## src/rtl/ssp_tx_logic.sv

```systemverilog
// ssp_tx_logic: SSP transmit serializer between the TX FIFO and the pads.
// Define SSP_TX_LSB_FIRST_EN to send words LSB-first; the default is MSB-first.
module ssp_tx_logic #(
    parameter int DATA_W  = 8,
    parameter int CLK_DIV = 2
) (
    input  logic              PCLK,
    input  logic              CLEAR_B,
    input  logic [DATA_W-1:0] TxDATA,
    input  logic              EMPTY,
    output logic              LOGICWRITE,
    output logic              SSPCLKOUT,
    output logic              SSPFSSOUT,
    output logic              SSPTXD,
    output logic              SSPOE_B,
    output logic              TX_BUSY
);

    localparam int DIV_W = $clog2(CLK_DIV);
    localparam int CNT_W = $clog2(DATA_W) + 1;

    localparam logic [DIV_W-1:0] DIV_LAST = DIV_W'(CLK_DIV - 1);
    localparam logic [DIV_W-1:0] DIV_HALF = DIV_W'(CLK_DIV / 2 - 1);
    localparam logic [CNT_W-1:0] CNT_TOP  = CNT_W'(DATA_W - 1);
    localparam logic [CNT_W-1:0] CNT_ONE  = CNT_W'(1);

    localparam logic [1:0] ST_IDLE  = 2'd0;
    localparam logic [1:0] ST_FRAME = 2'd1;
    localparam logic [1:0] ST_SHIFT = 2'd2;

    logic [DIV_W-1:0]  div_cnt_q, div_cnt_d;
    logic              sclk_q, sclk_d;
    logic [1:0]        state_q, state_d;
    logic [DATA_W-1:0] shift_q, shift_d;
    logic [CNT_W-1:0]  bit_cnt_q, bit_cnt_d;
    logic              fss_q, fss_d;
    logic              txd_q, txd_d;
    logic              oe_b_q, oe_b_d;
    logic              preload_q, preload_d;

    logic              rise_tick;
    logic              load;
    logic              out_bit;
    logic [DATA_W-1:0] shifted;

`ifdef SSP_TX_LSB_FIRST_EN
    assign out_bit = shift_q[0];
    assign shifted = shift_q >> 1;
`else
    assign out_bit = shift_q[DATA_W-1];
    assign shifted = shift_q << 1;
`endif

    assign rise_tick = (div_cnt_q == DIV_LAST);

    always_comb begin
        // NOTE: every signal gets a default first so no path through this block infers a latch.
        div_cnt_d = rise_tick ? '0 : div_cnt_q + DIV_W'(1);
        sclk_d    = sclk_q;
        if (div_cnt_q == DIV_HALF) begin
            sclk_d = 1'b0;
        end else if (rise_tick) begin
            sclk_d = 1'b1;
        end
    end

    // Framing only advances on rise ticks, so data is stable around the falling edge.
    always_comb begin
        state_d   = state_q;
        shift_d   = shift_q;
        bit_cnt_d = bit_cnt_q;
        fss_d     = fss_q;
        txd_d     = txd_q;
        oe_b_d    = oe_b_q;
        preload_d = preload_q;
        load      = 1'b0;

        if (rise_tick) begin
            case (state_q)
                ST_IDLE: begin
                    if (!EMPTY) begin
                        load    = 1'b1;
                        fss_d   = 1'b1;
                        oe_b_d  = 1'b0;
                        state_d = ST_FRAME;
                    end else begin
                        txd_d  = 1'b0;
                        oe_b_d = 1'b1;
                    end
                end
                ST_FRAME: begin
                    fss_d     = 1'b0;
                    txd_d     = out_bit;
                    shift_d   = shifted;
                    bit_cnt_d = CNT_TOP;
                    state_d   = ST_SHIFT;
                end
                ST_SHIFT: begin
                    if (bit_cnt_q > CNT_ONE) begin
                        txd_d     = out_bit;
                        shift_d   = shifted;
                        bit_cnt_d = bit_cnt_q - CNT_ONE;
                    end else if (bit_cnt_q == CNT_ONE) begin
                        // Last bit goes out; a waiting word is fetched now so it follows gap-free.
                        txd_d     = out_bit;
                        shift_d   = shifted;
                        bit_cnt_d = '0;
                        preload_d = !EMPTY;
                        if (!EMPTY) begin
                            load  = 1'b1;
                            fss_d = 1'b1;
                        end
                    end else if (preload_q) begin
                        fss_d     = 1'b0;
                        txd_d     = out_bit;
                        shift_d   = shifted;
                        bit_cnt_d = CNT_TOP;
                        preload_d = 1'b0;
                    end else begin
                        txd_d   = 1'b0;
                        oe_b_d  = 1'b1;
                        state_d = ST_IDLE;
                    end
                end
                default: begin
                    txd_d   = 1'b0;
                    oe_b_d  = 1'b1;
                    state_d = ST_IDLE;
                end
            endcase
        end

        if (load) begin
            shift_d = TxDATA;
        end
    end

    always_ff @(posedge PCLK) begin
        if (!CLEAR_B) begin
            div_cnt_q <= '0;
            sclk_q    <= 1'b0;
            state_q   <= ST_IDLE;
            shift_q   <= '0;
            bit_cnt_q <= '0;
            fss_q     <= 1'b0;
            txd_q     <= 1'b0;
            oe_b_q    <= 1'b1;
            preload_q <= 1'b0;
        end else begin
            // NOTE: non-blocking assignments so every flop samples pre-edge values.
            div_cnt_q <= div_cnt_d;
            sclk_q    <= sclk_d;
            state_q   <= state_d;
            shift_q   <= shift_d;
            bit_cnt_q <= bit_cnt_d;
            fss_q     <= fss_d;
            txd_q     <= txd_d;
            oe_b_q    <= oe_b_d;
            preload_q <= preload_d;
        end
    end

    // The pop strobe is masked by clear so an in-flight word is never popped during reset.
    assign LOGICWRITE = load && CLEAR_B;
    assign SSPCLKOUT  = sclk_q;
    assign SSPFSSOUT  = fss_q;
    assign SSPTXD     = txd_q;
    assign SSPOE_B    = oe_b_q;
    assign TX_BUSY    = (state_q != ST_IDLE);

endmodule

```

## config.mk

```make
export PLATFORM = asap7
export DESIGN_NAME = ssp_tx_logic
export DESIGN_NICKNAME = d
export VERILOG_FILES = /design/src/rtl/ssp_tx_logic.sv
export SDC_FILE = /design/constraint.sdc
export NUM_CORES = 1
export LEC_CHECK = 0
export ABC_AREA = 1
export BUFFER_PORTS_ARGS = -buffer_cell BUFx3_ASAP7_75t_R
export CELL_PAD_IN_SITES_DETAIL_PLACEMENT = 1
export CELL_PAD_IN_SITES_GLOBAL_PLACEMENT = 2
export CORE_UTILIZATION = 39
export CORNER = TC
export CTS_CLUSTER_DIAMETER = 40
export DETAILED_ROUTE_END_ITERATION = 16
export GPL_ROUTABILITY_DRIVEN = 0
export PLACE_DENSITY_LB_ADDON = 0.1
export SYNTH_ARGS = -nofsm -noshare
export SYNTH_HDL_FRONTEND = slang
export SYNTH_SLANG_ARGS = --single-unit
```

## constraint.sdc

```tcl
# times in ps, capacitances in fF
create_clock -name PCLK -period 390 [get_ports PCLK]
set_clock_uncertainty 10 [all_clocks]
set_input_delay 78 -clock PCLK [delete_from_list [all_inputs] [get_ports PCLK]]
set_output_delay 78 -clock PCLK [all_outputs]
set_load 1 [all_outputs]
```

* After elaboration in Yosys (flattened, before gate mapping)
Index checks and enable logic that the tools add are counted.
Widths: inputs -> output; s select.
** Storage, ports and cells
- Flip-flop bits (word level) :: 20
- Logic and storage cells :: 79
- Output and inout port bits :: 6
- Bits of input ports :: 11
** Operators by class
- Equal/unequal tests :: 11
- Magnitude comparators :: 1
- Reductions and logical operators :: 17
- Bitwise gates (word level) :: 3
- Add/sub/neg operators :: 2
- Mux-type cells :: 36
** Operators with widths (count)
- $mux 8 :: 5
- $mux 1 :: 17
- $pmux 8 s2 :: 1
- $mux 4 :: 3
- $ne 2x2->1 const B :: 5
- $reduce_and 5->1 :: 2
- $pmux 1 s3 :: 3
- $reduce_and 3->1 :: 3
- $mux 2 :: 4
- $pmux 4 s2 :: 1
- $pmux 2 s3 :: 1
- $reduce_bool 2->1 :: 3
- $reduce_bool 3->1 :: 2
- $ne 5x5->1 const B :: 1
- $eq 4x1->1 const B :: 1
- $gt 4x1->1 const B :: 1
- $ne 4x4->1 const B :: 1
- $reduce_and 2->1 :: 2
- $reduce_and 4->1 :: 1
- $sub 4x1->4 const B :: 1
- $ne 3x3->1 const B :: 1
- $not 1->1 :: 3
- $eq 2x1->1 const B :: 1
- $eq 2x2->1 const B :: 1
- 6 further kinds :: 6

* Depth between registers and ports, before layout
Gate-level depths: netlist of the first run.
- Depth after elaboration :: 7
- Depth in mapped cells :: 8
- Gate-level depth less buffers :: 8

* Least setup slack after synthesis of the first run
Ideal clock, no wire load.
- Path kind :: register -> output
- Start :: register state_q[0]
- End :: output LOGICWRITE
- Arrival time :: 209.2 ps
- Required time :: 302.0 ps
- Path slack :: 92.8 ps
- Buffers on the path :: 0
- Cell stages (with the launch flop) :: 6
- Cells stage by stage :: DFFHQNx1 INVx4 NOR3x2 AOI21x1 NOR2x2 AND2x2
** On the way
- Cells in the longest elaborated chain, start to end :: 4
- Elaborated cells on any way between the ends :: 5
- Those cells by class :: eq/ne: 1; mux: 2; reduce/logical: 2
** Ends and longest elaborated chain
- from (decl) :: line 33 : logic [1:0] state_q, state_d;
- from (signal assigned) :: line 153 : state_q <= state_d;
- $eq 2x2->1 or $logic_not 2->1 (tied branches) :: line 79 : case (state_q)
- $pmux 1 s2 * :: line 79
- $mux 1 * :: line 78 : if (rise_tick) begin
- $logic_and 1x1->1 * :: line 164 : assign LOGICWRITE = load && CLEAR_B;
- to (decl) :: line 11 : output logic LOGICWRITE,
Mark *: on every way between the ends. The rest lies on a longest branch, timed or not.

* Final worst setup path of the first run
- Start :: register state_q[1]
- End :: output LOGICWRITE
The elaborated chain is that of the path after synthesis.

==> results of run 1 <==
-- timing repair --
| action | 4_1_cts | 5_1_grt |
|---|---|---|
| setup buffers | 0 | 4 |
| gates resized for setup | 0 | 1 |
| setup endpoints to repair | 0 | 1 |
-- cells by family after synthesis --
kind of cell	synth area share [%]
buffers and inverters	9.35
AND/OR/NAND/NOR	32.5
AO/OA/AOI/OAI	26.5
flip-flops	31.7
-- layout by cell type, fill, tap and decap left out --
master and instances:
BUFx3 20, AND3x1 5, NAND3x1 4, OAI21x1 25
INVx1 28, NAND2x1 10, AND2x2 8, NOR2x1 25
AO21x1 4, NOR3x2 1, OA21x2 2, INVx4 2
NAND2x2 2, OR3x1 3, DFFHQNx1 19, NOR2x2 2
AOI21x1 12, BUFx2 3, INVx2 3, DFFHQNx2 1
-- layer usage --
metal	vias up	share of wire [%]
M5	0	2.9
M3	28	50
M2	690	43
M4	12	4.6
M7	-	0
M1	536	-
M6	0	0
-- state kept, by name, summed over array words and instances (netlist names) --
name       count
SSPCLKOUT      1
SSPFSSOUT      1
SSPOE_B        1
SSPTXD         1
bit_cnt_q      4
div_cnt_q      1
preload_q      1
shift_q        8
state_q        2
-- worst max-delay path: stages, from the launching register on --
cell	delay [ps]
DFFHQNx1	82
AND2x2	39
AOI21x1	28
NOR2x2	31
AND2x2	31
BUFx3	19
-- per-stage QoR --
step                      setup slack [ps]  util [%]  instance area (µm²)  cells  total power [W]
after floorplan                       92.8         -                 18.4    158         0.000110
after global placement                64.0      46.0                 21.1    222         0.000118
after detailed placement              60.9      46.0                 21.1    222         0.000118
after CTS                             2.62      46.4                 21.3    225         0.000143
after global routing                  14.2      47.2                 21.7    229         0.000149
final                                 25.4      47.2                 21.7    229         0.000144
-- power by group through the flow --
stage	logic (W)	registers [W]	clock network, W
floorplan	0.0000366	0.0000732	0
global placement	0.0000441	0.0000739	0
detailed placement	0.0000444	0.0000741	0
CTS	0.0000446	0.0000713	0.0000270
global route	0.0000493	0.0000715	0.0000285
finish	0.0000467	0.0000713	0.0000264
-- cell type report --
type / instances / area (µm²)
Inverter: 33 / 1.57
Multi-Input combinational cell: 103 / 10.8
Sequential cell: 20 / 5.85
Timing Repair Buffer: 20 / 1.75
Tap cell: 50 / 1.46
Fill cell: 344 / 24.2
Clock buffer: 3 / 0.219
-- worst max path at each step --
| stage | from | end | slack (ps) | cells after the start |
|---|---|---|---|---|
| finish | state_q[1]$_SDFFE_PN0P_ | LOGICWRITE | 25 | 5 |
| global route | bit_cnt_q[2]$_SDFFE_PN0P_ | LOGICWRITE | 14 | 6 |
| CTS | state_q[0]$_SDFFE_PN0P_ | LOGICWRITE | 3 | 6 |
| detailed placement | state_q[0]$_SDFFE_PN0P_ | LOGICWRITE | 61 | 6 |
| global placement | state_q[0]$_SDFFE_PN0P_ | LOGICWRITE | 64 | 6 |
| floorplan | state_q[0]$_SDFFE_PN0P_ | LOGICWRITE | 93 | 5 |
==> impl_metrics.yaml, run 1 <==
outcome:
  status: "finished, final reports clean"
routing:
  vias: 1266
  drc: 0
  drt_iter0_markers: 11
  m4_length_um: 16
  drt-m2-wl_um: 147
  via_per_inst: 5.53
  avgRoutedWirePerCell_um: 1.51
  dr.pass1.iters: 2
  routed_wl_um: 345
  antenna_left: 0
  wl_m3_um: 171
synthesis:
  yosysWarnings: 1
  ys_top_cells_by_area: "DFFHQNx1 (32%), OAI21x1 (16%), NOR2x1 (12%)"
  syn_area_per_cell_um2: 0.116
  yosys.area.top_type: "DFFHQNx1"
  synth_common_cells: "INVx1 (28), NOR2x1 (25), OAI21x1 (25)"
  ys_types: 18
  async_flop_share_pct: 0
  synthCells: 158
  ys.flop_type: "DFFHQNx1"
  syn_nets: 169
  ys_seq_area_share_pct: 31.7
  ys_ff_latch: 20
  netlist.area_leader.share_pct: 31.7
  syn_area_um2: 18.4
  yosysMostFrequentCell: "INVx1"
clocking:
  cts_inserted_buffers: 3
  ctsHoldBuffers: 0
  clock_path_buffers: 2
  clk_latency_ps: 46
  clock_sinks: 20
  tritoncts: "done"
  root_buffer: "BUFx2"
  htree_levels: 1
  clkTransAtPathRegs_ps: 34
power_and_ir_drop:
  p_leak_nw: 18.0
  pwr-share-clk_pct: 18.3
  ir_drop_v: 0.00116
  swShare_pct: 34.8
  p_switching_w: 0.0000503
  p_per_area_mw_per_mm2: 6650
  intPower_w: 0.0000940
  seq_power_share_pct: 49.4
  combPwrFrac_pct: 32.4
final_layout:
  drive_gt1_share_pct: 24.6
  fin_nets: 192
  area_growth_pct: 17.9
  antennaDiodeCount: 0
hold_path:
  min_to: "shift_q[0]$_SDFFE_PN0P_"
  hold_depth: 3
  hold_path.class: "in -> reg"
  hp-start: "TxDATA[0]"
timing:
  rsz0062_at_grt: "no"
  setup_violations: 0
  max_freq_mhz: 2740
  slew_headroom_pct: 63.3
  hold_viol: 0
  worst_pin_slew_ps: 117
  fin_setup_tns_ps: 0
  whs_ps: 36.9
  finalCriticalPeriod_ps: 365
  period_share_pct: 93.5
  drv_slew: 0
setup_path:
  worstPathRequired_ps: 302
  path_max_fanout: 6
  rrSetupSlack_ps: 101
  startpoint_type: "register"
  r2r-start: "state_q[0]$_SDFFE_PN0P_"
  rr_worst_depth: 8
  arrival_ps: 277
  critPathKind: "reg -> out"
  cp-end-kind: "primary output"
  r2r-end: "shift_q[4]$_SDFFE_PN0P_"
die:
  core_um2: 45.9
  start_util_pct: 40.1
  top_level_ports: 17
  chipHeight_um: 8.87
  die_area_um2: 78.6
  die_w_um: 8.87
  rows: 25
placed_design:
  place_hpwl_um: 280
  numPortBuffers: 16
grt:
  track_usage_pct: 5.80
  grt_first_pass_wirelength_um: 564
  first_global_vias: 1248
  use_m3_pct: 11.3
  grt_max_degree: 13
  grt_overflow: 0
  grt_use_m4_pct: 1.64
  use_m2_pct: 13.0
  top_usage_layer: "M2"
flow_run:
  max_cap_viol_count: 0
(Power assumes the default switching activity.)
==> run 2: changes to the inputs <==
--- a/config.mk
+++ b/config.mk
@@ -5,10 +5,11 @@
 export SDC_FILE = /design/constraint.sdc
 export NUM_CORES = 1
 export LEC_CHECK = 0
-export ABC_AREA = 1
+export ABC_AREA = 0
 export BUFFER_PORTS_ARGS = -buffer_cell BUFx3_ASAP7_75t_R
 export CELL_PAD_IN_SITES_DETAIL_PLACEMENT = 1
 export CELL_PAD_IN_SITES_GLOBAL_PLACEMENT = 2
+export CORE_ASPECT_RATIO = 2
 export CORE_UTILIZATION = 39
 export CORNER = TC
 export CTS_CLUSTER_DIAMETER = 40
==> run 2 against run 1 <==
Net effect:
- critical path depth is the same
- power shrank 22%
- sequential share of layout area up 6.6 points
==> impl_metrics.yaml, run 2 <==
outcome:
  status: "finished, final reports clean"
synthesis:
  yosysWarnings: 1
  ys_types: 19
  ys_ff_latch: 20
  ys_top_cells_by_area: "DFFHQNx1 (40%), NAND2x1 (14%), OA211x2 (7.1%)"
  synthCells: 116
  syn_area_um2: 14.7
  ys_seq_area_share_pct: 39.6
  async_flop_share_pct: 0
  syn_area_per_cell_um2: 0.127
  yosysMostFrequentCell: "NAND2x1"
  yosys.area.top_type: "DFFHQNx1"
  netlist.area_leader.share_pct: 39.6
  ys.flop_type: "DFFHQNx1"
  synth_common_cells: "NAND2x1 (24), DFFHQNx1 (20), INVx1 (12)"
  syn_nets: 127
grt:
  grt_overflow: 0
  grt_first_pass_wirelength_um: 473
  grt_max_degree: 16
  first_global_vias: 1078
  track_usage_pct: 5.49
final_layout:
  antennaDiodeCount: 0
  fin_nets: 142
  drive_gt1_share_pct: 36.4
  area_growth_pct: 18.3
  mostFrequentLayoutCell: "NAND2x1"
  final_cell_mix: "NAND2x1 (24), DFFHQNx1 (20), BUFx3 (16)"
  final_cell_area_um2: 17.4
  top_regs: "shift_q: 8 flops, bit_cnt_q: 4 flops, state_q: 2 flops"
  largest_register_ff_count: 8
  largest_register: "shift_q"
hold_path:
  hold_path.class: "in -> reg"
  hp-start: "TxDATA[1]"
power_and_ir_drop:
  intPower_w: 0.0000828
  pwr-share-clk_pct: 22.9
  swShare_pct: 26.4
  p_per_area_mw_per_mm2: 6460
  combPwrFrac_pct: 16.4
  seq_power_share_pct: 60.7
  p_switching_w: 0.0000297
  ir_drop_v: 0.00196
  p_leak_nw: 15.4
setup_path:
  cp-end-kind: "primary output"
  rrSetupSlack_ps: 83
  path_max_fanout: 8
  worstPathRequired_ps: 302
  endpoint: "LOGICWRITE"
  startpoint_type: "register"
  arrival_ps: 261
  critical-path-top-delay-family: "simple AND/OR/NAND/NOR gates"
  path_buf_inv: 1
  cp_cell_sequence: "NAND3x1 -> OA21x2 -> NOR2x1 -> AND2x2 -> BUFx3"
  r2r-start: "state_q[0]$_SDFFE_PN0P_"
  crit_slowest_cell: "DFFHQNx1"
  rr_worst_depth: 5
  r2r-end: "bit_cnt_q[2]$_SDFFE_PN0P_"
  critPathKind: "reg -> out"
  max_stage_delay_ps: 76
  cp.depth: 5
  startpoint: "bit_cnt_q[2]$_SDFFE_PN0P_"
die:
  rows: 31
  die_area_um2: 67.8
  start_util_pct: 41.2
  chipHeight_um: 10.7
  top_level_ports: 17
  die_w_um: 6.34
  core_um2: 35.7
timing:
  max_freq_mhz: 2870
  finalCriticalPeriod_ps: 349
  rsz0062_at_grt: "no"
  hold_viol: 0
  period_share_pct: 89.4
  fin_ws_ps: 41.2
  slew_headroom_pct: 62.3
  fin_setup_tns_ps: 0
  setup_violations: 0
  drv_slew: 0
  worst_pin_slew_ps: 121
clocking:
  tritoncts: "done"
  clkTransAtPathRegs_ps: 33
  ctsHoldBuffers: 0
  clock_path_buffers: 2
  clk_latency_ps: 45
  postCtsSetupBuffers: 0
  cts.repair.resized: 0
  htree_levels: 1
  cts_inserted_buffers: 3
  clock_sinks: 20
  root_buffer: "BUFx2"
routing:
  dr.pass1.iters: 2
  routed_wl_um: 292
  avgRoutedWirePerCell_um: 1.53
  drc: 0
  drt_iter0_markers: 13
  vias: 1003
  antenna_left: 0
  via_per_inst: 5.25
placed_design:
  place_hpwl_um: 231
  placed_area_um2: 17.2
  place_ws_ps: 85.8
  numPortBuffers: 16
flow_run:
  max_cap_viol_count: 0
run 2: cell types whose count changed in the layout (fill, tap and decap cells not counted), sizes merged, moves of 4 or more:
cell	change
NOR2	-24
OAI21	-22
INV	-20
NAND2	+12
AOI21	-11
OA211	+9
AO32	+7
OA21	+6
BUF	-4
run 2: kinds of logic after synthesis:
family	synth area share, %
buf+inv	9.22
simple gates	27.9
compound gates	23.2
flops	39.6
run 2: cell type report:
type	instances	area, µm²
fill	255	18.3
clock buffer	3	0.219
sequential	20	5.83
tap	62	1.81
inverter	13	0.627
timing repair buffer	16	1.40
multi-input combinational	77	7.52
run 2: power by group through the flow:
stage               Sequential, W  Clock [W]  Combinational [W]
floorplan               0.0000696          0          0.0000153
global placement        0.0000709          0          0.0000186
detailed placement      0.0000710          0          0.0000187
CTS                     0.0000684  0.0000263          0.0000187
global route            0.0000685  0.0000276          0.0000195
finish                  0.0000683  0.0000257          0.0000185
run 2: metrics by stage:
| step | hold slack [ps] | cells | total power [W] | util (%) |
|---|---|---|---|---|
| after detailed placement | 57.0 | 188 | 0.0000897 | 48.1 |
| after CTS | 34.7 | 191 | 0.000113 | 48.8 |
| after floorplan | 53.2 | 116 | 0.0000848 | - |
| final | 35.3 | 191 | 0.000113 | 48.8 |
| after global placement | 55.2 | 188 | 0.0000895 | 48.1 |
| after global routing | 32.7 | 191 | 0.000116 | 48.8 |
run 2: worst register-to-register path, stage by stage (launching register included):
cell and delay, ps:
DFFHQNx1 87, INVx1 33, AND2x2 37, OAI21x1 59, OA21x2 45, OA211x2 25
run 2: per-layer routing:
metal | GRT usage [%] | vias to the layer above | routed length (µm) | part of all wire [%]
M3 | 13.5 | 31 | 168 | 58
M2 | 9.46 | 544 | 105 | 36
M1 | - | 419 | - | -
M6 | 0 | 0 | 0 | 0
M4 | 1.22 | 9 | 10 | 3.4
M5 | 1.93 | 0 | 7 | 2.4
M7 | 0 | - | 0 | 0
run 2: how the worst min path moves through the flow:
stage,cells after the start,to,slack (ps)
3_5_place_dp,2,SSPOE_B$_SDFFE_PN1P_,57
3_3_place_gp,2,SSPOE_B$_SDFFE_PN1P_,55
4_1_cts,2,shift_q[1]$_SDFFE_PN0P_,35
6_report,2,shift_q[1]$_SDFFE_PN0P_,35
5_1_grt,2,shift_q[3]$_SDFFE_PN0P_,33
2_1_floorplan,2,SSPOE_B$_SDFFE_PN1P_,53
==> run 3: changes to the inputs <==
--- a/config.mk
+++ b/config.mk
@@ -5,11 +5,12 @@
 export SDC_FILE = /design/constraint.sdc
 export NUM_CORES = 1
 export LEC_CHECK = 0
-export ABC_AREA = 0
+export ABC_AREA = 1
 export BUFFER_PORTS_ARGS = -buffer_cell BUFx3_ASAP7_75t_R
 export CELL_PAD_IN_SITES_DETAIL_PLACEMENT = 1
 export CELL_PAD_IN_SITES_GLOBAL_PLACEMENT = 2
 export CORE_ASPECT_RATIO = 2
+export CORE_MARGIN = 2.5
 export CORE_UTILIZATION = 39
 export CORNER = TC
 export CTS_CLUSTER_DIAMETER = 40
==> run 3 against run 2 <==
Net effect:
- global-route usage down 2.0 points
- via count up 24%
- register-to-register slack better by 8 ps
==> impl_metrics.yaml, run 3 (synthesis results as in run 1) <==
timing:
  hold_viol: 0
  finalCriticalPeriod_ps: 372
  slew_headroom_pct: 62.7
  period_share_pct: 95.5
  rsz0062_at_grt: "no"
  whs_ps: 34.5
  drv_slew: 0
  fin_setup_tns_ps: 0
  setup_violations: 0
  worst_pin_slew_ps: 119
  max_freq_mhz: 2690
clocking:
  ctsHoldBuffers: 0
  clk_latency_ps: 47
  tritoncts: "done"
  cts_inserted_buffers: 3
  clock_sinks: 20
  clock_path_buffers: 2
  htree_levels: 1
  root_buffer: "BUFx2"
  clkTransAtPathRegs_ps: 36
final_layout:
  final_cell_mix: "INVx1 (28), NOR2x1 (25), OAI21x1 (25)"
  antennaDiodeCount: 0
  drive_gt1_share_pct: 24.2
  largest_register_ff_count: 8
  area_growth_pct: 20.6
  largest_register: "shift_q"
  final-instance-count-excl-fill: 248
  top_regs: "shift_q: 8 flops, bit_cnt_q: 4 flops, state_q: 2 flops"
  mostFrequentLayoutCell: "INVx1"
  fin_nets: 191
power_and_ir_drop:
  seq_power_share_pct: 49.4
  swShare_pct: 35.3
  p_total_w: 0.000144
  p_leak_nw: 17.8
  pwr-share-clk_pct: 18.5
  p_switching_w: 0.0000509
  combPwrFrac_pct: 32.1
  ir_drop_v: 0.00183
  p_per_area_mw_per_mm2: 6510
  intPower_w: 0.0000935
setup_path:
  r2r-start: "state_q[0]$_SDFFE_PN0P_"
  startpoint_type: "register"
  r2r-end: "shift_q[7]$_SDFFE_PN0P_"
  rr_worst_depth: 8
  arrival_ps: 284
  worstPathRequired_ps: 302
  critPathKind: "reg -> out"
  path_max_fanout: 6
  rrSetupSlack_ps: 91
  cp-end-kind: "primary output"
grt:
  first_global_vias: 1366
  grt_max_degree: 13
  track_usage_pct: 3.51
  grt_overflow: 0
  grt_first_pass_wirelength_um: 641
die:
  top_level_ports: 17
  die_area_um2: 145
  chipHeight_um: 14.7
  die_w_um: 9.86
  rows: 35
  start_util_pct: 40.5
  core_um2: 45.4
outcome:
  status: "finished, final reports clean"
hold_path:
  hp-start: "TxDATA[0]"
  min_to: "shift_q[0]$_SDFFE_PN0P_"
  hold_path.class: "in -> reg"
  hold_depth: 3
routing:
  dr.pass1.iters: 2
  antenna_left: 0
  drt_iter0_markers: 16
  routed_wl_um: 408
  via_per_inst: 5.03
  vias: 1247
  drc: 0
  avgRoutedWirePerCell_um: 1.65
flow_run:
  max_cap_viol_count: 0
placed_design:
  dp.cells: 242
  numPortBuffers: 16
  place_hpwl_um: 359
-- run 3: changes by cell type in the layout (fill, tap and decap cells not counted), moves of 6 or more --
cell	previous run	this run
OA211x2	9	0
NAND2x1	24	10
OAI21x1	3	25
AO32x1	7	0
INVx1	12	28
OA21x2	8	2
AOI21x1	1	12
NOR2x1	3	25
-- run 3: layout make-up --
cell class,count,area (µm²)
well taps,70,2.04
fillers,343,23.2
multi-input cells,103,10.8
repair buffers,19,1.66
flip-flops and latches,20,5.85
inverters,33,1.57
clock buffers,3,0.219
-- run 3: repair_timing --
| item | CTS | global route |
|---|---|---|
| setup buffers | 0 | 3 |
| resized for setup | 1 | 0 |
| gates cloned | 0 | 0 |
| pin swaps | 0 | 1 |
| setup endpoints to repair | 1 | 1 |
-- run 3: worst max path at each step --
stage,end,cells past startpoint,start
global route,LOGICWRITE,6,state_q[0]$_SDFFE_PN0P_
floorplan,LOGICWRITE,5,state_q[0]$_SDFFE_PN0P_
CTS,LOGICWRITE,6,state_q[0]$_SDFFE_PN0P_
finish,LOGICWRITE,6,state_q[0]$_SDFFE_PN0P_
global placement,LOGICWRITE,6,state_q[0]$_SDFFE_PN0P_
detailed placement,LOGICWRITE,6,state_q[0]$_SDFFE_PN0P_
-- run 3: power groups by stage --
stage / clock network [W] / logic, W / registers, W
6_report: 0.0000267 / 0.0000464 / 0.0000714
4_1_cts: 0.0000275 / 0.0000453 / 0.0000715
5_1_grt: 0.0000293 / 0.0000492 / 0.0000716
3_3_place_gp: 0 / 0.0000444 / 0.0000739
2_1_floorplan: 0 / 0.0000366 / 0.0000732
3_5_place_dp: 0 / 0.0000452 / 0.0000741
-- run 3: metal layers --
metal	GRT usage [%]	up-vias	part of all wire (%)	wire, µm
M4	1.29	15	4.4	18
M6	0	0	0	0
M1	-	534	-	-
M2	4.96	672	31	125
M3	9.08	26	60	246
M5	1.34	0	3.9	16
M7	0	-	0	0
-- run 3: worst max-delay path: stages, from the launching register on --
cell	delay, ps
DFFHQNx2	82
INVx4	19
NOR3x2	18
AOI21x1	33
NOR2x2	32
AND2x2	31
BUFx3	19
-- run 3: through the flow --
| stage | instance area, µm² | util, % | worst slack [ps] |
|---|---|---|---|
| 6_report | 22.2 | 48.9 | 17.7 |
| 5_1_grt | 22.2 | 48.9 | 5.11 |
| 4_1_cts | 21.9 | 48.3 | 1.16 |
| 3_5_place_dp | 21.7 | 47.8 | 58.1 |
| 3_3_place_gp | 21.7 | 47.8 | 64.3 |
| 2_1_floorplan | 18.4 | - | 92.8 |
